[src/rtl/nes_pkg.sv]
// Shared NES memory-map constants and the OAM DMA sequencer state type.
package nes_pkg;

  localparam logic [15:0] PPU_REG_BASE = 16'h2000;
  localparam logic [15:0] OAMDATA_ADDR = 16'h2004;
  localparam logic [15:0] DMA_REG_ADDR = 16'h4014;

  typedef enum logic [2:0] {
    IDLE,
    HALT,
    ALIGN,
    GET,
    PUT
  } dma_state_t;

endpackage

[src/rtl/oam_dma_controller.sv]
// Sprite OAM DMA: on a $4014 write, halts the 6502 and copies page P into
// OAMDATA with alternating get/put CPU cycles, gets always on even cycles.
module oam_dma_controller #(
  parameter logic [15:0] DMA_REG_ADDR = nes_pkg::DMA_REG_ADDR,
  parameter logic [15:0] OAMDATA_ADDR = nes_pkg::OAMDATA_ADDR
) (
  input  logic        clk,
  input  logic        reset,
  input  logic        cpu_ce,
  input  logic [15:0] cpu_addr,
  input  logic [7:0]  cpu_dout,
  input  logic        cpu_we,
  output logic        cpu_halt,
  output logic        dma_active,
  output logic [15:0] dma_addr,
  output logic        dma_rd,
  output logic        dma_we,
  input  logic [7:0]  mem_din,
  output logic [7:0]  dma_dout,
  output logic        dma_done
);

  nes_pkg::dma_state_t state;
  logic       odd;
  logic [7:0] idx;
  logic [7:0] page_q;
  logic [7:0] data_q;
  logic       trigger;

  assign trigger = cpu_we && (cpu_addr == DMA_REG_ADDR);

  always_ff @(posedge clk) begin
    if (reset) begin
      state    <= nes_pkg::IDLE;
      odd      <= 1'b0;
      idx      <= 8'h00;
      page_q   <= 8'h00;
      data_q   <= 8'h00;
      dma_done <= 1'b0;
    end else if (cpu_ce) begin
      odd      <= ~odd;
      dma_done <= 1'b0;
      unique case (state)
        nes_pkg::IDLE: begin
          if (trigger) begin
            state  <= nes_pkg::HALT;
            page_q <= cpu_dout;
            idx    <= 8'h00;
          end
        end
        // An odd HALT cycle means the next cycle is even and can be a get.
        nes_pkg::HALT:  state <= odd ? nes_pkg::GET : nes_pkg::ALIGN;
        nes_pkg::ALIGN: state <= nes_pkg::GET;
        nes_pkg::GET:   state <= nes_pkg::PUT;
        nes_pkg::PUT: begin
          data_q <= mem_din;
          idx    <= idx + 8'd1;
          if (idx == 8'hFF) begin
            state    <= nes_pkg::IDLE;
            dma_done <= 1'b1;
          end else begin
            state <= nes_pkg::GET;
          end
        end
        default: state <= nes_pkg::IDLE;
      endcase
    end
  end

  assign cpu_halt   = (state != nes_pkg::IDLE);
  assign dma_active = (state != nes_pkg::IDLE);
  assign dma_rd     = (state == nes_pkg::GET);
  assign dma_we     = (state == nes_pkg::PUT);

  always_comb begin
    dma_addr = 16'h0000;
    dma_dout = 8'h00;
    if (state == nes_pkg::GET) begin
      dma_addr = {page_q, idx};
    end else if (state == nes_pkg::PUT) begin
      dma_addr = OAMDATA_ADDR;
      dma_dout = mem_din;
    end
  end

endmodule
[config.mk]
export PLATFORM = ihp-sg13g2
export DESIGN_NAME = oam_dma_controller
export DESIGN_NICKNAME = d
export VERILOG_FILES = /design/src/rtl/nes_pkg.sv /design/src/rtl/oam_dma_controller.sv
export SDC_FILE = /design/constraint.sdc
export NUM_CORES = 1
export LEC_CHECK = 0
export BUFFER_PORTS_ARGS = -buffer_cell sg13g2_buf_4
export CAP_MARGIN = 15
export CORE_ASPECT_RATIO = 0.9
export CORE_UTILIZATION = 50
export DETAILED_ROUTE_END_ITERATION = 16
export GPL_ROUTABILITY_DRIVEN = 0
export GPL_TIMING_DRIVEN = 1
export PLACE_DENSITY = 0.86
export SLEW_MARGIN = 20
export SYNTH_ARGS = -nofsm -noshare
export SYNTH_HDL_FRONTEND = slang
export SYNTH_SLANG_ARGS = --single-unit
[constraint.sdc]
create_clock -name clk -period 3.8 [get_ports clk]
set_clock_uncertainty 0.2 [all_clocks]
set_input_delay 0.76 -clock clk [delete_from_list [all_inputs] [get_ports clk]]
set_output_delay 0.76 -clock clk [all_outputs]
set_load 0.02 [all_outputs]
Word-level counts from Yosys, hierarchy flattened --
Index checks and enable logic that the tools add are counted.
Storage, ports and cells: bits in registers 21, latch bits 0, RAM bits 0, bits in read-only memories 0, bits of input ports 36, output and inout port bits 29, word-level logic and storage cells 33, memories 0
Cells by class: add/subtract/negate cells 1, multiply operators 0, divide/modulo/power cells 0, order comparisons 0, equality and inequality tests 7, shift operators 0, muxes and demuxes 12, bitwise logic cells 1, reductions and logical operators 7
Operators with widths (count):
- 2-to-1 mux 8 bit | 3
- == test 16 x 15 -> 1 bit (second input constant) | 1
- 2-to-1 mux 16 bit | 1
- one-hot mux 8 bit (2 select lines) | 1
- one-hot mux 3 bit (5 select lines) | 1
- 2-to-1 mux 14 bit | 1
- adder 8 x 1 -> 8 bit (second input constant) | 1
- == test 8 bit (second input constant) | 1
- == test 3 x 2 -> 1 bit (second input constant) | 2
- AND reduction 3 bit | 2
- == test 3 x 1 -> 1 bit (second input constant) | 1
- == test 3 bit (second input constant) | 1
- logical NOT 3 bit | 1
- 2-to-1 mux 1 bit | 3
- 2-to-1 mux 3 bit | 1
- nonzero test 3 bit | 1
- 2-to-1 mux 2 bit | 1
- != test 2 bit (second input constant) | 1
- AND reduction 2 bit | 1
- nonzero test 2 bit | 1
- logical AND 1 bit | 1
- NOT 1 bit | 1

Depth between registers and ports, before layout --
Gate-level depths: netlist (run 1).
word-level depth 4, depth in mapped cells 6, mapped depth without buffers 5

Worst setup path after synthesis (run 1) --
No wires, ideal clock.
path kind input-to-reg, from in cpu_addr[3], to reg idx[4], library setup time 0.122 ns, arrival time 1.644 ns, required time 3.478 ns, slack 1.834 ns, stages on the path 6, path buffers 1, cells stage by stage or4_1 -> nor4_2 -> nand4_1 -> buf_4 -> a21oi_2 -> mux2_1
Between the ends: cells in the longest elaborated chain, start to end 4
Ends and longest elaborated chain:
- start, declared | RTL line oam_dma_controller.sv:10 | input logic [15:0] cpu_addr,
- == test 16 x 15 -> 1 bit | RTL line oam_dma_controller.sv:30 | assign trigger = cpu_we && (cpu_addr == DMA_REG_ADDR);
- logical AND 1 bit | RTL line oam_dma_controller.sv:30
- != test 2 bit (no source line)
- AND reduction 3 bit (no source line)
- end signal, assigned | RTL line oam_dma_controller.sv:57 | idx <= idx + 8'd1;
- end, declared | RTL line oam_dma_controller.sv:25 | logic [7:0] idx;
No other way between the ends. A chain may end at the register's enable or synchronous reset.

Worst setup path in the final report (run 1) --
from reg state[0], to out dma_addr[8]
Between the ends: cells in the longest elaborated chain, start to end 2
Ends and longest elaborated chain:
- start, declared | RTL line oam_dma_controller.sv:23 | nes_pkg::dma_state_t state;
- start signal, assigned | RTL line oam_dma_controller.sv:34 | state <= nes_pkg::IDLE;
- start signal, assigned | RTL line oam_dma_controller.sv:46 | state <= nes_pkg::HALT;
- start signal, assigned | RTL line oam_dma_controller.sv:52 | nes_pkg::HALT: state <= odd ? nes_pkg::GET : nes_pkg::ALIGN;
- == test 3 x 2 -> 1 bit | RTL line oam_dma_controller.sv:78 | if (state == nes_pkg::GET) begin
- 2-to-1 mux 16 bit | RTL line oam_dma_controller.sv:78
- end, declared | RTL line oam_dma_controller.sv:15 | output logic [15:0] dma_addr,
No other way between the ends.

==> summary.md, run 1 <==
| Metric | Value |
|---|---|
| Yosys warns | `1` |
| Synth top area share | `39.0%` |
| Max-Cap Viols | `0` |
| Vias in the first global route | `1493` |
| CTS Buf Count | `5` |
| Max-slew headroom | `83.0%` |
| Cell Pwr Density | `125 nW/um2` |
| Vias | `1416` |
| Fin nets | `303` |
| P_sw | `0.0802 mW` |
| # DRC | `0` |
| Clk root buf | `buf_4` |
| Die area | `11600 um2` |
| Setup TNS Final | `0 ns` |
| Core footprint | `4870 um2` |
| Cell area after synthesis | `2640 um2` |
| Final setup viols | `0` |
| Net Sw Frac | `17.2%` |
| Synthesized instance count | `176` |
| Startpoint Class | `flip-flop` |
| Util after Layout | `76.5%` |
| Syn_area_per_cell | `15.0 um2` |
| I/O Pins | `65` |
| Placed cells | `260` |
| Logic gate share of total power | `11.9%` |
| Antenna viol nets, final | `0` |
| Most frequent cell after synthesis | `nor3_1` |
| Sequential share of power | `66.1%` |
| Overflow after GRT | `0` |
| Worst Path Max Fanout | `8` |
| Layout cell share with drive strength beyond 1 | `34.3%` |
| Clk network pwr share | `22.1%` |
| Max Clk Rate | `0.432 GHz` |
| Crit path kind | `flip-flop to output pin` |
| Count of cell types in the netlist | `33` |
| Post-Layout Cell Count | `268` |
| Final Hold Violating Endpoints | `0` |
| Antenna cell count | `0` |
| Worst Max-Slew Pin Slew | `0.426 ns` |
| Area leader, netlist | `dfrbpq_1` |
| # hold bufs at CTS | `0` |
| First-pass GRT wire length | `8990 um` |
| Arrival time worst endpoint | `1.36 ns` |
| Iter 0 DRT Violations | `62` |
| Int Pwr | `0.385 mW` |
| Tap Cells | `0` |
| Status | `complete, no violations` |
| DR WL/cell | `21.3 um` |
| Largest net degree at the start of global routing | `9` |
| Sequential share of the synthesized area | `39.0%` |
| Max-slew violations | `0` |
| Port Buffer Count | `64` |
| Commonest cells in the netlist | `nor3_1 (23), dfrbpq_1 (21), and2_1 (15)` |
| Pre-antenna DRT Iters | `4` |
| LEAKAGE | `96.0 nW` |
| Tcrit/Tclk final | `61.0%` |
| CP endpoint kind | `output pin` |
| Clock-pin slew on the worst setup and hold paths | `0.04 ns` |
| Detailed placer's ending HPWL | `4780 um` |
| Post-CTS resize count | `0` |
| Maximum clock insertion buffer count | `2` |
| Initial Util | `54.1%` |
| Fillers | `239` |
| Global-route usage over all layers | `6.90%` |
| Die height | `104 um` |
| RSZ-0062 raised after global routing | `false` |
| VDD IR-drop max | `1.97 mV` |
| Max-fanout violation count | `0` |
| Post-synth top flop | `dfrbpq_1` |
| Skew-Pair Late Insertion Delay | `0.19 ns` |
| WL final | `5720 um` |
| Clock period minus worst slack | `2.32 ns` |
| CTS tree | `built` |
| Num rows | `17` |
| Die Wd | `112 um` |
| Total setup buffers inserted after CTS | `0` |
| DR vias/cell | `5.28` |
| Top post-synthesis cells by area | `dfrbpq_1 (39%), nor3_1 (7.9%), and2_1 (5.2%)` |
| Worst min-delay path category | `flip-flop to flip-flop` |
| Clock sink count | `21` |
| Data required, critical path | `2.84 ns` |
| Area grow syn2layout | `41.3%` |
| Initial antenna violation count | `0` |
| Htree depth | `2` |
| Number of synthesized register bits | `21` |
flip-flops by register name, summed over array words and instances (netlist names):
signal / flops
idx: 8
page_q: 8
state: 3
dma_done: 1
odd: 1
cell type report:
cell class,count,area (um2),share of cell area [%]
clock buffers,5,72.6,1.95
clock inverters,3,16.3,0.438
inverters,12,65.3,1.75
multi-input cells,131,1380,37.1
flip-flops and latches,21,1030,27.6
tie cells,21,152,4.09
repair buffers,75,1010,27.1
power groups by stage:
stage	sequential [mW]	clock (mW)	combinational, mW
after global placement	0.311	0	0.0538
after floorplan	0.310	0	0.0275
after detailed placement	0.311	0	0.0548
final	0.308	0.103	0.0552
after CTS	0.307	0.104	0.0550
after global routing	0.308	0.114	0.0595
worst max-delay path, stage by stage (launching register included):
cell and delay (ns):
dfrbpq_1 0.27, nand2_1 0.25, nor2_1 0.23, buf_1 0.20, and2_1 0.13, buf_4 0.10
per-stage QoR:
step / cell area [um2] / total power [mW] / setup slack (ns) / hold slack (ns)
after detailed placement: 3640 / 0.366 / 1.51 / 0.0873
after floorplan: 2780 / 0.338 / 1.83 / 0.0673
final: 3730 / 0.465 / 1.48 / 0.0988
after global routing: 3730 / 0.481 / 1.36 / 0.114
after CTS: 3730 / 0.467 / 1.47 / 0.0990
after global placement: 3640 / 0.365 / 1.55 / 0.0807
cell usage in the layout, fill, tap and decap left out, types with 7 or more instances in the layout:
cell,n
buf_4,69
nor3_1,23
dfrbpq_1,21
nand2_1,14
buf_1,11
and2_1,15
a21oi_1,13
tiehi,21
nand2_2,9
nand2b_1,7
inv_1,15
path summary, 6_finish.rpt:
| kind | slack [ns] | depth (start not counted) | startpoint | end |
|---|---|---|---|---|
| worst min-delay path | 0.1 | 2 | page_q[7]$_SDFFE_PP0P_ | page_q[7]$_SDFFE_PP0P_ |
| worst max-delay path | 1.48 | 5 | state[0]$_SDFFE_PP0P_ | dma_addr[8] |
| worst max register to register | 2.06 | 6 | state[2]$_SDFFE_PP0P_ | page_q[2]$_SDFFE_PP0P_ |
| worst min register to register | 0.1 | 2 | page_q[7]$_SDFFE_PP0P_ | page_q[7]$_SDFFE_PP0P_ |
logic make-up (layout without fill, tap and decap cells):
logic type | count (synthesis) | in the layout | share of synthesized area [%]
DFF | 21 | 21 | 39.0
muxes | 6 | 6 | 4.13
other | 1 | 21 | 0.275
AOI/OAI and AO/OA | 29 | 29 | 12.0
and+or+nand+nor | 95 | 95 | 35.8
buffers and inverters | 23 | 95 | 8.25
xor gates and xnor gates | 1 | 1 | 0.550
per-layer routing:
metal,wire length [um],track usage (%),up-vias
Metal1,-,-,783
Metal2,2680,15.6,609
Metal3,2950,12.3,24
Metal4,76,0,0
Metal5,0,0,-
No activity file was read; power rests on OpenSTA's default activity.
==> run 2, diff against run 1 <==
- ABC_AREA: unset -> 1
- CORE_UTILIZATION: 50 -> 44
- PLACE_DENSITY: 0.86 -> 0.82
- clock period: 3.8 -> 2.09 ns (I/O delays scaled with it)
==> run 2 against run 1 <==
  * Worst hold slack better by 0.019 ns
  * Routed wire length shrank 3.1%
  * Largest power group unchanged
  * Area after synthesis is 9.4% lower
  * Via count fell by 4.2%
  * Critical endpoint is now dma_addr[2]
==> summary.md, run 2 <==
| Metric | Value |
|---|---|
| Area grow syn2layout | `48.4%` |
| Die height | `105 um` |
| Skew-Pair Late Insertion Delay | `0.20 ns` |
| Yosys warns | `1` |
| Sequential share of the synthesized area | `43.1%` |
| Max-slew violations | `0` |
| # hold bufs at CTS | `0` |
| Initial antenna violation count | `0` |
| Setup TNS Final | `0 ns` |
| Top post-synthesis cells by area | `dfrbpq_1 (43%), a21oi_1 (8.4%), nor2b_1 (8.0%)` |
| CTS tree | `built` |
| Metal2 Usage GRT | `17.0%` |
| Synth top area share | `43.1%` |
| Top Registers | `idx (8), page_q (8), state (3)` |
| Bufs and invs on worst path | `3` |
| Largest family of logic cells by synthesized area | `simple AND/OR/NAND/NOR gates` |
| Logic gate share of total power | `26.8%` |
| Placed cells | `270` |
| Hold depth | `2` |
| Final setup viols | `0` |
| Post-Layout Cell Count | `278` |
| R2r setup slk | `0.68 ns` |
| Detailed placer's ending HPWL | `4650 um` |
| Commonest cells in the netlist | `a21oi_1 (22), nand2_1 (22), nor2_1 (22)` |
| Antenna viol nets, final | `0` |
| FF-to-FF Start | `idx[0]$_SDFFE_PP0P_` |
| Pre-antenna DRT Iters | `3` |
| Metal3 Use GR | `11.1%` |
| Iter 0 DRT Violations | `106` |
| Simple-Gate Fraction of Synth Area | `31.9%` |
| Arrival time worst endpoint | `1.15 ns` |
| Hold_sp | `odd$_SDFFE_PP0P_` |
| RSZ-0062 raised after global routing | `false` |
| Status | `complete, no violations` |
| Compound-Gate Fraction of Synth Area | `15.0%` |
| Tap Cells | `0` |
| Die Wd | `113 um` |
| Port Buffer Count | `64` |
| Net Sw Frac | `25.2%` |
| Crit path kind | `flip-flop to output pin` |
| Commonest non-fill, non-tap cell in the layout | `buf_4` |
| Mux contribution to synthesized area | `0%` |
| Vias in the first global route | `1431` |
| Data required, critical path | `1.47 ns` |
| Tcrit/Tclk final | `84.5%` |
| Util after Layout | `67.5%` |
| Antenna cell count | `0` |
| Crit-path cells | `nand2_1 -> nor2_1 -> inv_1 -> buf_1 -> o21ai_1 -> buf_4` |
| Number of synthesized register bits | `21` |
| Reg2Reg Depth | `6` |
| Worst Max-Slew Pin Slew | `0.235 ns` |
| Area leader, netlist | `dfrbpq_1` |
| Post-CTS resize count | `0` |
| Worst Path Max Fanout | `8` |
| Total setup buffers inserted after CTS | `0` |
| First-pass GRT wire length | `8760 um` |
| Final Hold Violating Endpoints | `0` |
| CTS Buf Count | `5` |
| Overflow after GRT | `0` |
| Int Pwr | `0.780 mW` |
| Clk root buf | `buf_4` |
| Cell area after synthesis | `2390 um2` |
| Most frequent cells in the layout | `buf_4 (69), inv_1 (24), nand2_1 (22), nor2_1 (22), a21oi_1 (22)` |
| Initial Util | `45.4%` |
| VDD IR-drop max | `4.28 mV` |
| Slowest cell delay on critical path | `0.22 ns` |
| Maximum clock insertion buffer count | `2` |
| Gr busiest metal | `Metal2` |
| Worst Hold End | `odd$_SDFFE_PP0P_` |
| Htree depth | `2` |
| Clk network pwr share | `18.0%` |
| LEAKAGE | `128 nW` |
| Syn_area_per_cell | `13.1 um2` |
| I/O Pins | `65` |
| WL final | `5540 um` |
| Post-synth top flop | `dfrbpq_1` |
| Die area | `11800 um2` |
| Clock period minus worst slack | `1.77 ns` |
| Largest net degree at the start of global routing | `9` |
| Global-route usage over all layers | `6.87%` |
| Synthesized instance count | `183` |
| Layout cell share with drive strength beyond 1 | `29.5%` |
| Max-fanout violation count | `0` |
| # DRC | `0` |
| Metal4 Use GR | `0%` |
| Cell Pwr Density | `294 nW/um2` |
| Worst min-delay path category | `flip-flop to flip-flop` |
| XOR/XNOR Fraction of Synth Area | `0.607%` |
| Core footprint | `5260 um2` |
| Slowest cell on crit path | `dfrbpq_1` |
| Max-slew headroom | `90.6%` |
| Sequential share of power | `55.2%` |
| Count of cell types in the netlist | `24` |
| Max Clk Rate | `0.566 GHz` |
| Fin nets | `313` |
| P_sw | `0.263 mW` |
| Num rows | `18` |
| Clock-pin slew on the worst setup and hold paths | `0.04 ns` |
| Vias | `1357` |
| DR WL/cell | `19.9 um` |
| Max-Cap Viols | `0` |
| FF-to-FF End | `dma_done$_SDFFE_PP0P_` |
| Cell family with the largest share of critical-path delay | `buffers and inverters` |
| Startpoint Class | `flip-flop` |
| CP endpoint kind | `output pin` |
| DR vias/cell | `4.88` |
| Clock sink count | `21` |
[run 2: cell types whose count changed after synthesis, sizes merged, moves of 5 or more]
cell | before | now
inv | 12 | 24
a21oi | 19 | 24
and2 | 15 | 1
mux2 | 6 | 0
o21ai | 4 | 13
nand2b | 7 | 1
nor2 | 4 | 27
nor3 | 25 | 6
nand3 | 4 | 9
nor2b | 2 | 21
[run 2: cell families (layout without fill, tap and decap cells)]
| kind of cell | count (synthesis) | in the layout |
|---|---|---|
| and+or+nand+nor | 91 | 91 |
| AOI/OAI and AO/OA | 38 | 38 |
| buffers and inverters | 31 | 106 |
| DFF | 21 | 21 |
| other | 1 | 21 |
| xor gates and xnor gates | 1 | 1 |
[run 2: worst reg2reg max path, stage by stage (launching register included)]
cell and delay (ns):
dfrbpq_1 0.25, nand2_1 0.07, nor2_1 0.12, nand2b_1 0.18, nor3_1 0.23, nand4_1 0.14, a21oi_1 0.09
[run 2: how the worst max path moves through the flow]
stage / startpoint / to / slack, ns / cells after the start
floorplan: state[0]$_SDFFE_PP0P_ / dma_addr[10] / 0.52 / 5
global placement: cpu_addr[10] / idx[2]$_SDFFE_PP0P_ / 0.40 / 10
detailed placement: cpu_ce / idx[2]$_SDFFE_PP0P_ / 0.38 / 10
CTS: state[0]$_SDFFE_PP0P_ / dma_addr[2] / 0.31 / 6
global route: state[0]$_SDFFE_PP0P_ / dma_addr[2] / 0.19 / 6
finish: state[0]$_SDFFE_PP0P_ / dma_addr[2] / 0.32 / 6
[run 2: final cells by class]
class / count / area (um2)
multi-input combinational: 130 / 1140
clock inverter: 3 / 16.3
sequential: 21 / 1030
fill: 289 / 1710
timing repair buffer: 74 / 1000
inverter: 24 / 140
tie: 21 / 152
clock buffer: 5 / 72.6
[run 2: power by group through the flow]
stage / sequential, mW / combinational [mW] / clock [mW]
finish: 0.575 / 0.280 / 0.188
global route: 0.576 / 0.304 / 0.212
CTS: 0.575 / 0.279 / 0.193
detailed placement: 0.582 / 0.279 / 0
global placement: 0.582 / 0.272 / 0
floorplan: 0.580 / 0.149 / 0
[run 2: metrics by stage]
| step | setup WS, ns | instance area (um2) | power [mW] | hold WS (ns) |
|---|---|---|---|---|
| final | 0.323 | 3550 | 1.04 | 0.118 |
| after detailed placement | 0.378 | 3460 | 0.861 | 0.108 |
| after CTS | 0.314 | 3550 | 1.05 | 0.120 |
| after global routing | 0.194 | 3550 | 1.09 | 0.144 |
| after global placement | 0.404 | 3460 | 0.854 | 0.104 |
| after floorplan | 0.525 | 2530 | 0.729 | 0.0798 |
[run 2: layer usage]
| layer | vias to the layer above | routed length [um] |
|---|---|---|
| Metal2 | 587 | 2950 |
| Metal1 | 764 | - |
| Metal5 | - | 0 |
| Metal4 | 0 | 28 |
| Metal3 | 6 | 2560 |
==> run 3, diff against run 2 <==
- CORE_UTILIZATION: 44 -> 49
- PLACE_DENSITY: 0.82 -> 0.86
- clock period: 2.09 -> 1.65 ns (I/O delays scaled with it)
==> run 3 against run 2 <==
  * Combinational power grew 29%
  * Largest cell class unchanged
  * Utilization grew 9.2 points
  * Die area is 7.0% lower
  * Total power up 27%
  * Via count grew 2.6%
  * Critical path depth decreased by 1
  * Register-to-register slack worse by 0.45 ns
  * Worst setup slack got worse by 0.24 ns
==> summary.md, run 3 (synthesized netlist as in run 2, its figures left out) <==
| Metric | Value |
|---|---|
| Status | `complete, no violations` |
| Slowest cell delay on critical path | `0.21 ns` |
| Clk root buf | `buf_4` |
| Skew-Pair Late Insertion Delay | `0.18 ns` |
| DR WL Metal3 | `2450 um` |
| Commonest non-fill, non-tap cell in the layout | `buf_4` |
| Bufs and invs on worst path | `2` |
| Logic gate share of total power | `27.4%` |
| Cell family with the largest share of critical-path delay | `simple AND/OR/NAND/NOR gates` |
| Fillers | `229` |
| P_sw | `0.327 mW` |
| Max-slew headroom | `91.6%` |
| Num rows | `17` |
| Most frequent cells in the layout | `buf_4 (69), inv_1 (23), nand2_1 (22), a21oi_1 (22)` |
| Placed cell area | `3470 um2` |
| # DRC | `0` |
| Die area | `11000 um2` |
| Fin nets | `318` |
| Initial Util | `51.0%` |
| Max-fanout violation count | `0` |
| Tap Cells | `0` |
| Hold WS | `0.104 ns` |
| Crit path kind | `flip-flop to output pin` |
| Net Sw Frac | `24.8%` |
| WL final | `5570 um` |
| Vias | `1392` |
| Pre-antenna DRT Iters | `4` |
| Clk network pwr share | `17.4%` |
| Antenna cell count | `0` |
| Top Registers | `idx (8), page_q (8), state (3)` |
| Metal2 WL | `3050 um` |
| Sequential share of power | `55.2%` |
| Max-slew violations | `0` |
| Util after Layout | `76.7%` |
| Detailed placer's ending HPWL | `4680 um` |
| I/O Pins | `65` |
| DR top layer | `Metal4` |
| CTS Buf Count | `5` |
| LEAKAGE | `92.2 nW` |
| Port Buffer Count | `64` |
| Clock sink count | `21` |
| Maximum clock insertion buffer count | `2` |
| DR WL/cell | `19.7 um` |
| Cell Pwr Density | `368 nW/um2` |
| CTS tree | `built` |
| Vias in the first global route | `1443` |
| Clock period minus worst slack | `1.57 ns` |
| Arrival time worst endpoint | `1.04 ns` |
| RSZ-0062 raised after global routing | `false` |
| Core footprint | `4690 um2` |
| Finished Cell Area | `3590 um2` |
| Data required, critical path | `1.12 ns` |
| Die Wd | `109 um` |
| Setup TNS Final | `0 ns` |
| Htree depth | `2` |
| Iter 0 DRT Violations | `69` |
| Initial antenna violation count | `0` |
| Final setup viols | `0` |
| Wire length on Metal4 | `70 um` |
| Global-route usage over all layers | `7.08%` |
| Worst Max-Slew Pin Slew | `0.211 ns` |
| Tcrit/Tclk final | `94.9%` |
| Antenna viol nets, final | `0` |
| Slowest cell on crit path | `dfrbpq_1` |
| Overflow after GRT | `0` |
| Largest net degree at the start of global routing | `9` |
| Final Hold Violating Endpoints | `0` |
| CP endpoint kind | `output pin` |
| Max-Cap Viols | `0` |
| Max Clk Rate | `0.639 GHz` |
| Clock-pin slew on the worst setup and hold paths | `0.04 ns` |
| DR vias/cell | `4.92` |
| Crit-path cells | `nor2_2 -> nand2_2 -> buf_2 -> nor2b_1 -> buf_4` |
| First-pass GRT wire length | `9040 um` |
| Die height | `101 um` |
| VDD IR-drop max | `3.82 mV` |
| Worst min-delay path category | `input pin to flip-flop` |
| Worst Path Max Fanout | `8` |
| Layout cell share with drive strength beyond 1 | `30.7%` |
| Area grow syn2layout | `50.4%` |
| # hold bufs at CTS | `0` |
| Int Pwr | `0.994 mW` |
| Startpoint Class | `flip-flop` |
## run 3: changes by cell type in the layout (fill, tap and decap cells not counted)
cell	before	now
buf_2	0	3
buf_1	10	12
inv_1	24	23
inv_2	2	3
nor2_1	22	21
nor2_2	5	6
## run 3: layout make-up
| cell class | count | area (um2) | share of cell area (%) |
|---|---|---|---|
| Clock buffer | 5 | 72.6 | 2.02 |
| Clock inverter | 3 | 16.3 | 0.454 |
| Inverter | 24 | 142 | 3.94 |
| Multi-Input combinational cell | 130 | 1140 | 31.7 |
| Sequential cell | 21 | 1030 | 28.6 |
| Tie cell | 21 | 152 | 4.24 |
| Timing Repair Buffer | 79 | 1040 | 29.0 |
## run 3: power by group through the flow
stage	combinational, mW	sequential (mW)	clock [mW]
detailed placement	0.349	0.738	0
global route	0.395	0.731	0.254
CTS	0.351	0.729	0.235
floorplan	0.188	0.735	0
global placement	0.346	0.737	0
finish	0.362	0.730	0.230
## run 3: timing repair
| item | in CTS | in global routing |
|---|---|---|
| setup endpoints to repair | 0 | 18 |
| resized for setup | 0 | 3 |
| setup buffers | 0 | 4 |
## run 3: worst register-to-register path, stage by stage (launching register included)
cell      delay (ns)
dfrbpq_1        0.25
nand2_1         0.08
nor2_1          0.14
nand2b_1        0.18
nor3_1          0.21
nand4_1         0.14
a21oi_1         0.08
## run 3: worst paths after layout
check / startpoint / to / slack (ns) / cells after the start
worst max-delay path: state[0]$_SDFFE_PP0P_ / dma_dout[3] / 0.08 / 5
worst min-delay path: cpu_dout[3] / page_q[3]$_SDFFE_PP0P_ / 0.10 / 3
worst max register to register: idx[1]$_SDFFE_PP0P_ / dma_done$_SDFFE_PP0P_ / 0.23 / 6
worst min register to register: idx[7]$_SDFFE_PP0P_ / idx[7]$_SDFFE_PP0P_ / 0.11 / 2
## run 3: per-layer routing
layer | vias up | GRT usage, %
Metal2 | 605 | 17.9
Metal4 | 0 | 0
Metal3 | 15 | 11.3
Metal1 | 772 | -
Metal5 | - | 0
## run 3: through the flow
stage | total power, mW | instances | setup WS [ns]
2_1_floorplan | 0.923 | 203 | 0.173
3_3_place_gp | 1.08 | 271 | 0.130
3_5_place_dp | 1.09 | 271 | 0.109
4_1_cts | 1.31 | 279 | 0.0314
5_1_grt | 1.38 | 283 | 0.0144
6_report | 1.32 | 283 | 0.0845
